### src/rtl/cla_multiword_adder.sv
// Sequential wide adder/subtractor: one N-bit carry-lookahead slice per clock,
// LSB slice first, with a registered carry chained between slices.
module cla_multiword_adder #(
    parameter int N = 8,
    parameter int K = 4
) (
    input  logic           clk,
    input  logic           rst_n,
    input  logic           start,
    input  logic           sub,
    input  logic [N*K-1:0] a,
    input  logic [N*K-1:0] b,
    input  logic           c_in,
    output logic           ready,
    output logic           busy,
    output logic           done,
    output logic [N*K-1:0] s,
    output logic           c_out,
    output logic           ovf
);
    localparam int W  = N * K;
    localparam int CW = (K > 1) ? $clog2(K) : 1;

    typedef enum logic [1:0] {IDLE, RUN, DONE} state_t;

    state_t        state, state_nx;
    logic [W-1:0]  a_q, b_q;
    logic          carry;
    logic [CW-1:0] cnt;
    logic          last;

    logic [N-1:0]  sa, sb, g, p, sum;
    logic [N:0]    c;
    logic          pp;

    assign last  = (cnt == CW'(K - 1));
    assign ready = (state == IDLE);
    assign busy  = (state == RUN);
    assign done  = (state == DONE);

    always_ff @(posedge clk or negedge rst_n) begin
        if (!rst_n) state <= IDLE;
        else        state <= state_nx;
    end

    always_comb begin
        state_nx = state;
        case (state)
            IDLE:    if (start) state_nx = RUN;
            RUN:     if (last)  state_nx = DONE;
            DONE:    state_nx = IDLE;
            default: state_nx = IDLE;
        endcase
    end

    assign sa = a_q[cnt*N +: N];
    assign sb = b_q[cnt*N +: N];

    // Each carry is a flat sum of products over g/p and the slice carry-in,
    // so no carry depends on the previous bit's carry.
    always_comb begin
        g  = sa & sb;
        p  = sa ^ sb;
        c  = '0;
        pp = 1'b0;
        c[0] = carry;
        for (int j = 0; j < N; j++) begin
            c[j+1] = g[j];
            pp     = p[j];
            for (int k = j - 1; k >= 0; k--) begin
                c[j+1] = c[j+1] | (pp & g[k]);
                pp     = pp & p[k];
            end
            c[j+1] = c[j+1] | (pp & carry);
        end
        sum = p ^ c[N-1:0];
    end

    always_ff @(posedge clk or negedge rst_n) begin
        if (!rst_n) begin
            a_q   <= '0;
            b_q   <= '0;
            carry <= 1'b0;
            cnt   <= '0;
            s     <= '0;
            c_out <= 1'b0;
            ovf   <= 1'b0;
        end else begin
            case (state)
                IDLE: if (start) begin
                    a_q   <= a;
                    b_q   <= sub ? ~b : b;
                    carry <= sub ? 1'b1 : c_in;
                    cnt   <= '0;
                end
                RUN: begin
                    s[cnt*N +: N] <= sum;
                    carry         <= c[N];
                    cnt           <= cnt + CW'(1);
                    if (last) begin
                        c_out <= c[N];
                        ovf   <= c[N] ^ c[N-1];
                    end
                end
                default: ;
            endcase
        end
    end
endmodule

### config.mk
export PLATFORM = asap7
export DESIGN_NAME = cla_multiword_adder
export DESIGN_NICKNAME = d
export VERILOG_FILES = /design/src/rtl/cla_multiword_adder.sv
export SDC_FILE = /design/constraint.sdc
export NUM_CORES = 1
export LEC_CHECK = 0
export BUFFER_PORTS_ARGS = -buffer_cell BUFx2_ASAP7_75t_R
export CAP_MARGIN = 20
export CORE_MARGIN = 1
export CORE_UTILIZATION = 58
export CORNER = BC
export DETAILED_ROUTE_END_ITERATION = 16
export GPL_ROUTABILITY_DRIVEN = 1
export GPL_TIMING_DRIVEN = 1
export HOLD_SLACK_MARGIN = 3.0
export PLACE_DENSITY = 0.82
export SETUP_SLACK_MARGIN = 50.0
export SYNTH_ARGS = -nofsm -noshare
export SYNTH_HDL_FRONTEND = slang
export SYNTH_SLANG_ARGS = --single-unit
### constraint.sdc
# times in ps, capacitances in fF
create_clock -name clk -period 350 [get_ports clk]
set_input_delay 17.5 -clock clk [delete_from_list [all_inputs] [get_ports clk]]
set_output_delay 17.5 -clock clk [all_outputs]
set_load 2 [all_outputs]
# Word-level counts from Yosys, hierarchy flattened
# Index checks and enable logic that the tools add are counted.
# Widths: inputs -> output; s select.
# word_totals
wordCells	140
register_bits	103
output_inout_bits	37
# classes
reduce_logical	6
eq_ne	5
shifts	4
bitwise	105
n_addsub	2
n_mux	10
# op_table
op	n
$and 1x1->1	64
$shiftx 32x6->8	2
$or 1x1->1	36
$neg 5->34	1
$shift 8x34->32 const A	1
$shiftx 8x34->32	1
$bwmux 32	1
$mux 32	1
$not 32->32	1
$xor 8x8->8	2
$and 8x8->8	1
$pmux 2 s2	2
$reduce_and 2->1	4
$mux 2	3
$eq 2x2->1 const B	2
$add 2x1->2 const B	1
$eq 2x1->1 const B	1
$logic_not 2->1	1
$mux 1	2
$ne 2x1->1 const B	1
$ne 2x2->1 const B	1
$pmux 1 s2	1
$reduce_bool 2->1	1
$xor 1x1->1	1

# Logic depth before layout (Yosys ltp)
# Gate-level depths: netlist of run 1.
# depth
word_depth	13
depth_mapped	12
ltp_nobuf	10

# Worst setup path before layout of run 1
# No wires, ideal clock.
# synth_timing
path_type	reg2reg
from	register cnt[0]
to	register s[22]
setup_slack_ps	64.2
t_required_ps	335.3
setup_time_ps	14.7
period_less_slack_ps	285.8
stages_incl_launch_ff	12
arrival_time_ps	271.1
path_cell_list	DFFASRHQNx1 -> BUFx12f -> BUFx2 -> OA211x2 -> OR2x2 -> INVx1 -> FAx1 -> OA211x2 -> OA31x2 -> OA31x2 -> XOR2x2 -> OA21x2
# synth_between
elab_chain_cells	13
elab_cells_between_ends	86
classes_between	add/sub (1); shift (4); mux (1); bitwise (80)
# synth_lines
item	line_no	text
from (decl)	29	logic [CW-1:0] cnt;
from (signal assigned)	99	cnt <= cnt + CW'(1);
$shiftx 32x6->8, on equally long branches	56, 57	
$xor 8x8->8 or $and 8x8->8 (tied branches)	63, 62	
$and 1x1->1, on equally long branches	71, 72	
$or 1x1->1 (tied with other cells) (5 in a row)	71	c[j+1] = c[j+1] | (pp & g[k]);
$or 1x1->1 or $and 1x1->1 (tied branches)	71, 74	
$or 1x1->1	74	c[j+1] = c[j+1] | (pp & carry);
$xor 8x8->8	76	sum = p ^ c[N-1:0];
$shiftx 8x34->32	97	s[cnt*N +: N] <= sum;
$bwmux 32 *	97	
to (signal, indexed assignment)	97	
to (decl)	17	output logic [N*K-1:0] s,
# Mark *: on every way between the ends. The rest lies on a longest branch, timed or not.
# A chain may end at the register's enable or synchronous reset.

# Worst setup path in the final report of run 1
# layout_timing
from	register cnt[0]
to	register s[14]
# Same word-level chain as after synthesis.

==> results of run 1 <==
## per-layer routing
metal  vias up  track usage [%]
M1        2562                -
M2        3720             24.4
M3         532             25.9
M4          64             2.98
M5           0             3.15
M6           0                0
M7           -                0
## power groups by stage
stage / clock (W) / sequential, W / combinational [W]
2_1_floorplan: 0 / 0.000921 / 0.00202
3_3_place_gp: 0 / 0.000948 / 0.00226
3_5_place_dp: 0 / 0.000952 / 0.00230
4_1_cts: 0.000262 / 0.000937 / 0.00239
5_1_grt: 0.000274 / 0.000950 / 0.00257
6_report: 0.000262 / 0.000941 / 0.00248
## metrics by stage
| step | hold WS, ps | area (µm²) | worst slack [ps] | utilization [%] |
|---|---|---|---|---|
| finish | 6.29 | 116 | 55.3 | 74.6 |
| global route | 4.98 | 116 | 46.2 | 74.6 |
| detailed placement | 32.4 | 103 | 54.8 | 66.6 |
| floorplan | 0.597 | 95.4 | 64.2 | - |
| global placement | 32.2 | 103 | 58.3 | 66.6 |
| CTS | 5.59 | 114 | 50.5 | 73.8 |
## cell families (layout without fill, tap and decap cells)
kind of cell | after synthesis | after routing | synth area share (%)
adders and majority gates | 4 | 4 | 0.738
DFF | 103 | 103 | 43.0
AOI/OAI and AO/OA | 208 | 208 | 27.4
buffers and inverters | 98 | 327 | 6.99
other | 1 | 103 | 0.0481
and+or+nand+nor | 149 | 149 | 14.8
xor gates and xnor gates | 40 | 40 | 7.09
## layout by cell type (no fill, tap or decap), types with 5 or more instances in the layout
cell         count
OA21x2          60
BUFx4           10
AO211x2         17
AOI211x1        14
XNOR2x2         18
XOR2x2          20
AO21x1          69
INVx1           56
OR2x2           10
AND2x2          35
BUFx2          230
BUFx6f           5
NOR2x1          30
AND3x1           5
AND2x4           6
NAND2x1         52
BUFx3           14
AOI21x1          8
TIEHIx1        103
OA211x2         25
DFFASRHQNx1    103
## worst max-delay path, delay by kind of cell (launching register included)
kind | cells | cell delay [ps]
AO/OA/AOI/OAI | 5 | 106
XOR/XNOR | 1 | 28
adder cells (fa/ha/maj) | 1 | 29
buffers and inverters | 2 | 34
flip-flops | 1 | 59
AND/OR/NAND/NOR | 2 | 25
## what timing repair did
item                       CTS  global route
setup endpoints to repair    0            20
hold buffers               124             0
hold endpoints to repair   105             0
resized for setup            0            10
setup buffers                0             9
## flip-flops by register name (all words and copies together), names as in the netlist
signal and flops:
a_q 32, b_q 32, s 32, cnt 2
state 2, c_out 1, carry 1, ovf 1
## final timing paths
kind                                      from             endpoint  slack (ps)  cells past startpoint
hold / removal                           rst_n   a_q[6]$_DFFE_PN0P_           6                      3
min in group clk                         b[15]  b_q[15]$_DFFE_PN0P_           7                      5
hold reg to reg            b_q[30]$_DFFE_PN0P_  b_q[30]$_DFFE_PN0P_          42                      1
setup / recovery            cnt[0]$_DFFE_PN0P_    s[14]$_DFFE_PN0P_          55                     11
setup reg to reg            cnt[0]$_DFFE_PN0P_    s[14]$_DFFE_PN0P_          55                     11
max in group asynchronous                rst_n  b_q[19]$_DFFE_PN0P_         257                      4
## cell type report
cell class | instances | area (µm²) | area share, %
multi-input combinational | 401 | 45.5 | 39.4
tie | 103 | 4.51 | 3.90
timing repair buffer | 252 | 19.1 | 16.6
inverter | 60 | 2.74 | 2.37
sequential | 103 | 39.0 | 33.8
clock buffer | 12 | 1.50 | 1.30
clock inverter | 3 | 0.496 | 0.429
tap | 92 | 2.68 | 2.32
## Yosys cell counts (2+ instances only)
cell and n:
AOI22x1 2, OR3x1 4, XNOR2x2 18, OA211x2 25, AO211x2 17, NOR2x1 30, DFFASRHQNx1 103, AO21x1 69
AOI211x1 14, FAx1 2, NAND2x1 53, AND2x2 35, AOI21x1 8, AND4x1 2, OA21x2 60, AO221x1 3
XNOR2x1 2, OA22x2 3, MAJx2 2, XOR2x2 20, AND3x1 6, OR4x1 3, OR2x2 10, INVx1 58
OA31x2 2, AND2x4 6, BUFx12f 4, AO31x2 2, BUFx2 31
==> flow_metrics.env, run 1 <==
export IMPL_hold_viol_final=0
export IMPL_clk_path_buf_depth=2
export IMPL_fmax_ghz=3.39
export IMPL_net_switching_power_w=0.00153
export IMPL_ys_types=38
export IMPL_clock_power_share_pct=7.1
export IMPL_port_buffers=105
export IMPL_grt_pass1_vias=6513
export IMPL_cts_clk_slew_worst_paths_ps=22
export IMPL_antenna_cells=0
export IMPL_critical_path_slowest_cell="DFFASRHQNx1"
export IMPL_synth_avg_cell_area_um2=0.151
export IMPL_post_route_min_period_ps=295
export IMPL_ys_ff_latch=103
export IMPL_syn_inst=603
export IMPL_htree_levels=3
export IMPL_setup_tns_ps=0
export IMPL_min_period_over_period_pct=84.2
export IMPL_critPathKind="reg -> reg"
export IMPL_path_cells="BUFx10, NAND2x1, OA211x2, OR2x2, INVx2, FAx1, OA211x2, OA31x2, OA31x2, XOR2x2, OA21x2"
export IMPL_pwr_share_comb_pct=67.3
export IMPL_core_um2=155
export IMPL_setup_viol=0
export IMPL_p_seq_share_pct=25.6
export IMPL_hp_class="in -> async"
export IMPL_synth_async_reset_ratio_pct=100
export IMPL_num_rows=46
export IMPL_drt_iter0_markers=169
export IMPL_overflow=0
export IMPL_gp_congestion=0.595
export IMPL_fp_dieW_um=14.5
export IMPL_yosysSeqAreaShare_pct=43.0
export IMPL_path_max_fanout=6
export IMPL_cts_made_buffers=9
export IMPL_dp_hpwl_mm=1.37
export IMPL_max_slew_margin_rel_pct=57.8
export IMPL_die_h_um=14.5
export IMPL_drive_above_1_share_pct=50.7
export IMPL_drc=0
export IMPL_routed_wl_mm=2.00
export IMPL_cts_sinks=103
export IMPL_tritoncts="done"
export IMPL_ioPinCount=106
export IMPL_synth_top_area_share_pct=43.0
export IMPL_power_density_nw_per_um2=31800
export IMPL_required_ps=387
export IMPL_grt_max_degree=65
export IMPL_root_buffer="BUFx4"
export IMPL_status="finished, final reports clean"
export IMPL_fin_skew_ps=4.22
export IMPL_vdd_drop_max_v=0.00960
export IMPL_p_sw_share_pct=41.5
export IMPL_maxCapViolCount=0
export IMPL_clock_latency_ps=50
export IMPL_postRouteAntennaNets=0
export IMPL_final_instance_count_excl_fill=1026
export IMPL_yosys_warnings=1
export IMPL_via_per_inst=6.70
export IMPL_crit_arrival_ps=332
export IMPL_rsz0062_at_grt="true"
export IMPL_initial_core_util_pct=58.7
export IMPL_worstMarginPinSlew_ps=135
export IMPL_dp_cells=875
export IMPL_synth_top_cell_by_area="DFFASRHQNx1"
export IMPL_max_stage_delay_ps=59
export IMPL_area_delta_synth_final_pct=27.2
export IMPL_startpoint_type="register"
export IMPL_grt_total_usage_pct=11.6
export IMPL_synthTopCellsByArea="DFFASRHQNx1 43%, OA21x2 6.7%, AO21x1 6.6%"
export IMPL_m3WireLength_mm=1.11
export IMPL_synthFlopType="DFFASRHQNx1"
export IMPL_wl_m2_um=632
export IMPL_num_vias=6878
export IMPL_num_fill_cells=676
export IMPL_power_internal_w=0.00215
export IMPL_firstDrtPassIters=4
export IMPL_leakage_nw=58.3
export IMPL_power_total_w=0.00368
export IMPL_finalMaxSlewViolations=0
export IMPL_grt_pass1_wl_mm=3.15
export IMPL_netlist_area_um2=90.9
export IMPL_dieArea_um2=211
export IMPL_final_nets=1001
export IMPL_routedWlPerCell_um=1.95
export IMPL_route_m4_wl_um=207
export IMPL_top_layer="M5"
export IMPL_critPathCaptureType="register"
Note: power is estimated with default switching activity, not from simulation.
==> run 2, diff against run 1 <==
--- a/config.mk
+++ b/config.mk
@@ -8,13 +8,13 @@
 export BUFFER_PORTS_ARGS = -buffer_cell BUFx2_ASAP7_75t_R
 export CAP_MARGIN = 20
 export CORE_MARGIN = 1
-export CORE_UTILIZATION = 58
+export CORE_UTILIZATION = 53
 export CORNER = BC
 export DETAILED_ROUTE_END_ITERATION = 16
 export GPL_ROUTABILITY_DRIVEN = 1
 export GPL_TIMING_DRIVEN = 1
 export HOLD_SLACK_MARGIN = 3.0
-export PLACE_DENSITY = 0.82
+export PLACE_DENSITY = 0.79
 export SETUP_SLACK_MARGIN = 50.0
 export SYNTH_ARGS = -nofsm -noshare
 export SYNTH_HDL_FRONTEND = slang
==> constraint.sdc (replaced) <==
# times in ps, capacitances in fF
create_clock -name clk -period 240 [get_ports clk]
set_input_delay 12 -clock clk [delete_from_list [all_inputs] [get_ports clk]]
set_output_delay 12 -clock clk [all_outputs]
set_load 2 [all_outputs]
==> run 2 against run 1 <==
Compared with the run above:
- the flow now finishes with violations (negative setup slack)
- clock power grew 58%
- critical endpoint is now ovf$_DFFE_PN0P_
- cell count up 9.3%
- power grew 57%
- first-iteration DRC count grew 51%
- critical path type unchanged
- combinational power rose by 62%
==> flow_metrics.env, run 2 (synthesized netlist as in run 1, its figures left out) <==
export IMPL_fp_dieW_um=15.1
export IMPL_cts_made_buffers=9
export IMPL_via_per_inst=6.53
export IMPL_cts_clk_slew_worst_paths_ps=22
export IMPL_routedWlPerCell_um=1.96
export IMPL_final_instance_count_excl_fill=1121
export IMPL_drt_iter0_markers=255
export IMPL_clock_latency_ps=51
export IMPL_critPathCaptureType="register"
export IMPL_wl_m2_um=718
export IMPL_num_rows=48
export IMPL_grt_pass1_wl_mm=3.40
export IMPL_leakage_nw=66.0
export IMPL_critPathKind="reg -> reg"
export IMPL_ioPinCount=106
export IMPL_required_ps=276
export IMPL_initial_core_util_pct=53.7
export IMPL_hold_viol_final=0
export IMPL_gp_congestion=0.591
export IMPL_grt_pass1_vias=7038
export IMPL_drive_above_1_share_pct=55.7
export IMPL_die_h_um=15.1
export IMPL_maxCapViolCount=0
export IMPL_overflow=0
export IMPL_violations="negative setup slack"
export IMPL_setup_slack_ps=-51.4
export IMPL_core_um2=169
export IMPL_hp_class="in -> reg"
export IMPL_multiInputGateArea_um2=46.1
export IMPL_p_sw_share_pct=39.9
export IMPL_worstMarginPinSlew_ps=99.9
export IMPL_final_cell_mix="265 x BUFx2, 103 x DFFASRHQNx1, 103 x TIEHIx1"
export IMPL_post_route_min_period_ps=291
export IMPL_net_switching_power_w=0.00231
export IMPL_path_max_fanout=14
export IMPL_root_buffer="BUFx4"
export IMPL_startpoint_type="register"
export IMPL_min_period_over_period_pct=121
export IMPL_rsz0062_at_grt="true"
export IMPL_route_m4_wl_um=207
export IMPL_seqCellArea_um2=39.0
export IMPL_setup_tns_ps=-1138
export IMPL_dieArea_um2=228
export IMPL_dp_hpwl_mm=1.44
export IMPL_layout_commonest_cell="BUFx2"
export IMPL_cts_sinks=103
export IMPL_status="finished, violations left"
export IMPL_m3WireLength_mm=1.20
export IMPL_final_nets=1091
export IMPL_finalMaxSlewViolations=0
export IMPL_num_vias=7315
export IMPL_area_delta_synth_final_pct=37.3
export IMPL_power_total_w=0.00578
export IMPL_fmax_ghz=3.43
export IMPL_tritoncts="done"
export IMPL_routed_wl_mm=2.19
export IMPL_top_regs="a_q x32, b_q x32, s x32"
export IMPL_max_slew_margin_rel_pct=68.8
export IMPL_postRouteAntennaNets=0
export IMPL_vdd_drop_max_v=0.0196
export IMPL_p_seq_share_pct=23.6
export IMPL_num_fill_cells=746
export IMPL_top_layer="M5"
export IMPL_grt_max_degree=51
export IMPL_power_internal_w=0.00348
export IMPL_grt_total_usage_pct=11.7
export IMPL_port_buffers=105
export IMPL_firstDrtPassIters=4
export IMPL_htree_levels=3
export IMPL_antenna_cells=0
export IMPL_drc=0
export IMPL_power_density_nw_per_um2=46300
export IMPL_pwr_share_comb_pct=69.3
export IMPL_setup_viol=31
export IMPL_fin_skew_ps=4.31
export IMPL_dp_cells=929
export IMPL_clock_power_share_pct=7.2
export IMPL_crit_arrival_ps=327
export IMPL_clk_path_buf_depth=2
[run 2: cell types whose count changed in the layout (fill, tap and decap cells not counted), sizes merged]
cell / previous run / this run
BUF: 264 / 357
CKINVDC: 1 / 0
INV: 62 / 61
[run 2: power by group through the flow]
stage | Clock (W) | Sequential (W) | Combinational, W
after global placement | 0 | 0.00138 | 0.00363
after floorplan | 0 | 0.00134 | 0.00297
final | 0.000414 | 0.00136 | 0.00401
after detailed placement | 0 | 0.00138 | 0.00368
after global routing | 0.000434 | 0.00138 | 0.00414
after CTS | 0.000413 | 0.00136 | 0.00384
[run 2: metrics by stage]
step	worst slack, ps	area (µm²)	utilization, %	hold WS (ps)
3_5_place_dp	-44.7	109	64.2	21.5
5_1_grt	-57.3	125	73.7	4.65
6_report	-51.4	125	73.7	7.32
3_3_place_gp	-41.1	109	64.2	20.4
2_1_floorplan	-39.8	95.7	-	-4.90
4_1_cts	-44.2	123	72.4	3.10
[run 2: layout make-up]
type	count	area share, %
tie	103	3.61
timing repair buffer	342	22.1
multi-input combinational	401	37.0
tap	96	2.24
clock buffer	15	1.54
sequential	103	31.3
clock inverter	1	0.0701
inverter	60	2.22
[run 2: what timing repair did]
item | CTS | global route
endpoints found under the setup margin | 66 | 80
setup buffers | 3 | 12
pin swaps | 3 | 10
gates cloned | 1 | 1
gates resized for setup | 4 | 17
hold buffers | 156 | 3
hold endpoints to repair | 89 | 3
[run 2: path summary, 6_finish.rpt]
check | start | slack, ps | end | cells past startpoint
max | cnt[0]$_DFFE_PN0P_ | -51 | ovf$_DFFE_PN0P_ | 11
min | a[18] | 7 | a_q[18]$_DFFE_PN0P_ | 5
max reg2reg | cnt[0]$_DFFE_PN0P_ | -51 | ovf$_DFFE_PN0P_ | 11
min reg2reg | b_q[14]$_DFFE_PN0P_ | 44 | b_q[14]$_DFFE_PN0P_ | 1
max in group asynchronous | rst_n | 198 | a_q[2]$_DFFE_PN0P_ | 5
min in group asynchronous | rst_n | 8 | a_q[30]$_DFFE_PN0P_ | 5
[run 2: per-layer routing]
metal	global-route usage [%]	vias to the layer above
M1	-	2741
M3	25.9	497
M5	3.73	0
M6	0	0
M4	2.91	68
M2	24.0	4009
M7	0	-
[run 2: critical path, cell delays in order, from the launching register on]
cell and delay, ps:
DFFASRHQNx1 52, BUFx10 24, INVx6 14, BUFx6f 18, AOI211x1 18, OR4x1 38
MAJx2 24, AND3x1 14, AOI211x1 17, BUFx3 18, XNOR2x1 15, OA21x2 16
==> run 3, diff against run 2 <==
--- a/config.mk
+++ b/config.mk
@@ -16,6 +16,7 @@
 export HOLD_SLACK_MARGIN = 3.0
 export PLACE_DENSITY = 0.79
 export SETUP_SLACK_MARGIN = 50.0
+export SKIP_LAST_GASP = 1
 export SYNTH_ARGS = -nofsm -noshare
 export SYNTH_HDL_FRONTEND = slang
 export SYNTH_SLANG_ARGS = --single-unit
==> run 3 against run 2 <==
Compared with the run above:
- largest cell class unchanged
- first-iteration DRC count decreased by 25%
- register-to-register slack about the same
- combinational power decreased by 2%
- the run still ends with negative setup slack unresolved
- largest power group unchanged
==> flow_metrics.env, run 3 (synthesized netlist as in run 1, its figures left out) <==
export IMPL_setup_slack_ps=-50.4
export IMPL_setup_tns_ps=-1042
export IMPL_critPathCaptureType="register"
export IMPL_pre_cts_ws_ps=-44.7
export IMPL_die_h_um=15.1
export IMPL_fmax_ghz=3.44
export IMPL_top_regs="a_q x32, b_q x32, s x32"
export IMPL_final_cell_mix="265 x BUFx2, 103 x DFFASRHQNx1, 103 x TIEHIx1"
export IMPL_power_density_nw_per_um2=46000
export IMPL_area_delta_synth_final_pct=36.6
export IMPL_final_nets=1089
export IMPL_dp_hpwl_mm=1.44
export IMPL_clk_path_buf_depth=2
export IMPL_postRouteAntennaNets=0
export IMPL_min_period_over_period_pct=121
export IMPL_htree_levels=3
export IMPL_port_buffers=105
export IMPL_finalMaxSlewViolations=0
export IMPL_grt_pass1_wl_mm=3.40
export IMPL_drt_iter0_markers=190
export IMPL_initial_core_util_pct=53.7
export IMPL_startpoint_type="register"
export IMPL_fp_dieW_um=15.1
export IMPL_overflow=0
export IMPL_grt_max_degree=51
export IMPL_max_slew_margin_rel_pct=68.0
export IMPL_path_delay_family="buffers and inverters"
export IMPL_num_vias=7228
export IMPL_hp_class="in -> reg"
export IMPL_crit_arrival_ps=326
export IMPL_max_stage_delay_ps=49
export IMPL_maxCapViolCount=0
export IMPL_grt_total_usage_pct=11.7
export IMPL_place_area_um2=109
export IMPL_hold_viol_final=0
export IMPL_grt_pass1_vias=7038
export IMPL_num_rows=48
export IMPL_required_ps=276
export IMPL_critical_path_slowest_cell="DFFASRHQNx1"
export IMPL_fin_skew_ps=4.15
export IMPL_antenna_cells=0
export IMPL_layout_commonest_cell="BUFx2"
export IMPL_fin_util_pct=73.3
export IMPL_cts_sinks=103
export IMPL_critPathMostFrequentCell="AOI211x1"
export IMPL_root_buffer="BUFx4"
export IMPL_ioPinCount=106
export IMPL_core_um2=169
export IMPL_drive_above_1_share_pct=55.3
export IMPL_crit_buf_inv=4
export IMPL_worstMarginPinSlew_ps=103
export IMPL_vdd_drop_max_v=0.0193
export IMPL_routed_wl_mm=2.19
export IMPL_clock_latency_ps=50
export IMPL_dieArea_um2=228
export IMPL_power_total_w=0.00571
export IMPL_critPathKind="reg -> reg"
export IMPL_path_max_fanout=14
export IMPL_cts_clk_slew_worst_paths_ps=23
export IMPL_routedWlPerCell_um=1.96
export IMPL_drc=0
export IMPL_rsz0062_at_grt="true"
export IMPL_post_route_min_period_ps=290
export IMPL_setup_viol=29
export IMPL_firstDrtPassIters=4
export IMPL_leakage_nw=65.5
export IMPL_violations="negative setup slack"
export IMPL_status="finished, violations left"
export IMPL_via_per_inst=6.46
export IMPL_gp_congestion=0.591
export IMPL_final_cell_area_um2=124
export IMPL_tritoncts="done"
export IMPL_cts_made_buffers=9
export IMPL_path_cells="BUFx10, INVx5, BUFx6f, AOI211x1, OR4x1, MAJx2, AND3x1, AOI211x1, BUFx3, XNOR2x1, OA21x2"
-- run 3: metrics by stage --
step,cells,hold slack (ps)
floorplan,705,-4.90
global placement,929,20.4
detailed placement,929,21.5
CTS,1105,3.10
global route,1119,4.65
finish,1119,7.75
-- run 3: metal layers --
layer  routed length (µm)  global-route usage (%)
M3                   1200                    25.9
M2                    711                    24.0
M6                      0                       0
M5                     71                    3.73
M4                    210                    2.91
M7                      0                       0
-- run 3: power breakdown --
| group | internal [W] | switching [W] |
|---|---|---|
| sequential | 0.00114 | 0.000220 |
| clock | 0.000201 | 0.000214 |
| combinational | 0.00208 | 0.00185 |
| total | 0.00343 | 0.00229 |
-- run 3: layout make-up --
cell class,count,area [µm²]
clock buffers,15,1.92
clock inverters,1,0.0875
fillers,750,45.2
inverters,60,2.74
multi-input cells,401,46.0
flip-flops and latches,103,39.0
well taps,96,2.80
tie cells,103,4.51
repair buffers,340,27.0
-- run 3: final timing paths --
check,startpoint,slack [ps],cells past startpoint,end
setup / recovery,cnt[0]$_DFFE_PN0P_,-50,11,ovf$_DFFE_PN0P_
hold / removal,a[18],8,5,a_q[18]$_DFFE_PN0P_
setup reg to reg,cnt[0]$_DFFE_PN0P_,-50,11,ovf$_DFFE_PN0P_
hold reg to reg,b_q[30]$_DFFE_PN0P_,43,1,b_q[30]$_DFFE_PN0P_
max in group asynchronous,rst_n,198,5,a_q[2]$_DFFE_PN0P_
min in group asynchronous,rst_n,10,5,s[5]$_DFFE_PN0P_
-- run 3: worst register-to-register path: cells and delay by family, from the launching register on --
family,cells,stage delay (ps)
and+or+nand+nor,2,52
buffers and inverters,4,83
AOI/OAI and AO/OA,3,53
adders and majority gates,1,25
DFF,1,49
xor gates and xnor gates,1,15
-- run 3: timing repair --
item | 4_1_cts | 5_1_grt
gates cloned | 1 | 0
setup buffers | 3 | 11
endpoints found under the hold margin | 89 | 3
gates resized for setup | 3 | 8
setup endpoints to repair | 66 | 80
pin swaps | 3 | 1
hold buffers | 156 | 3
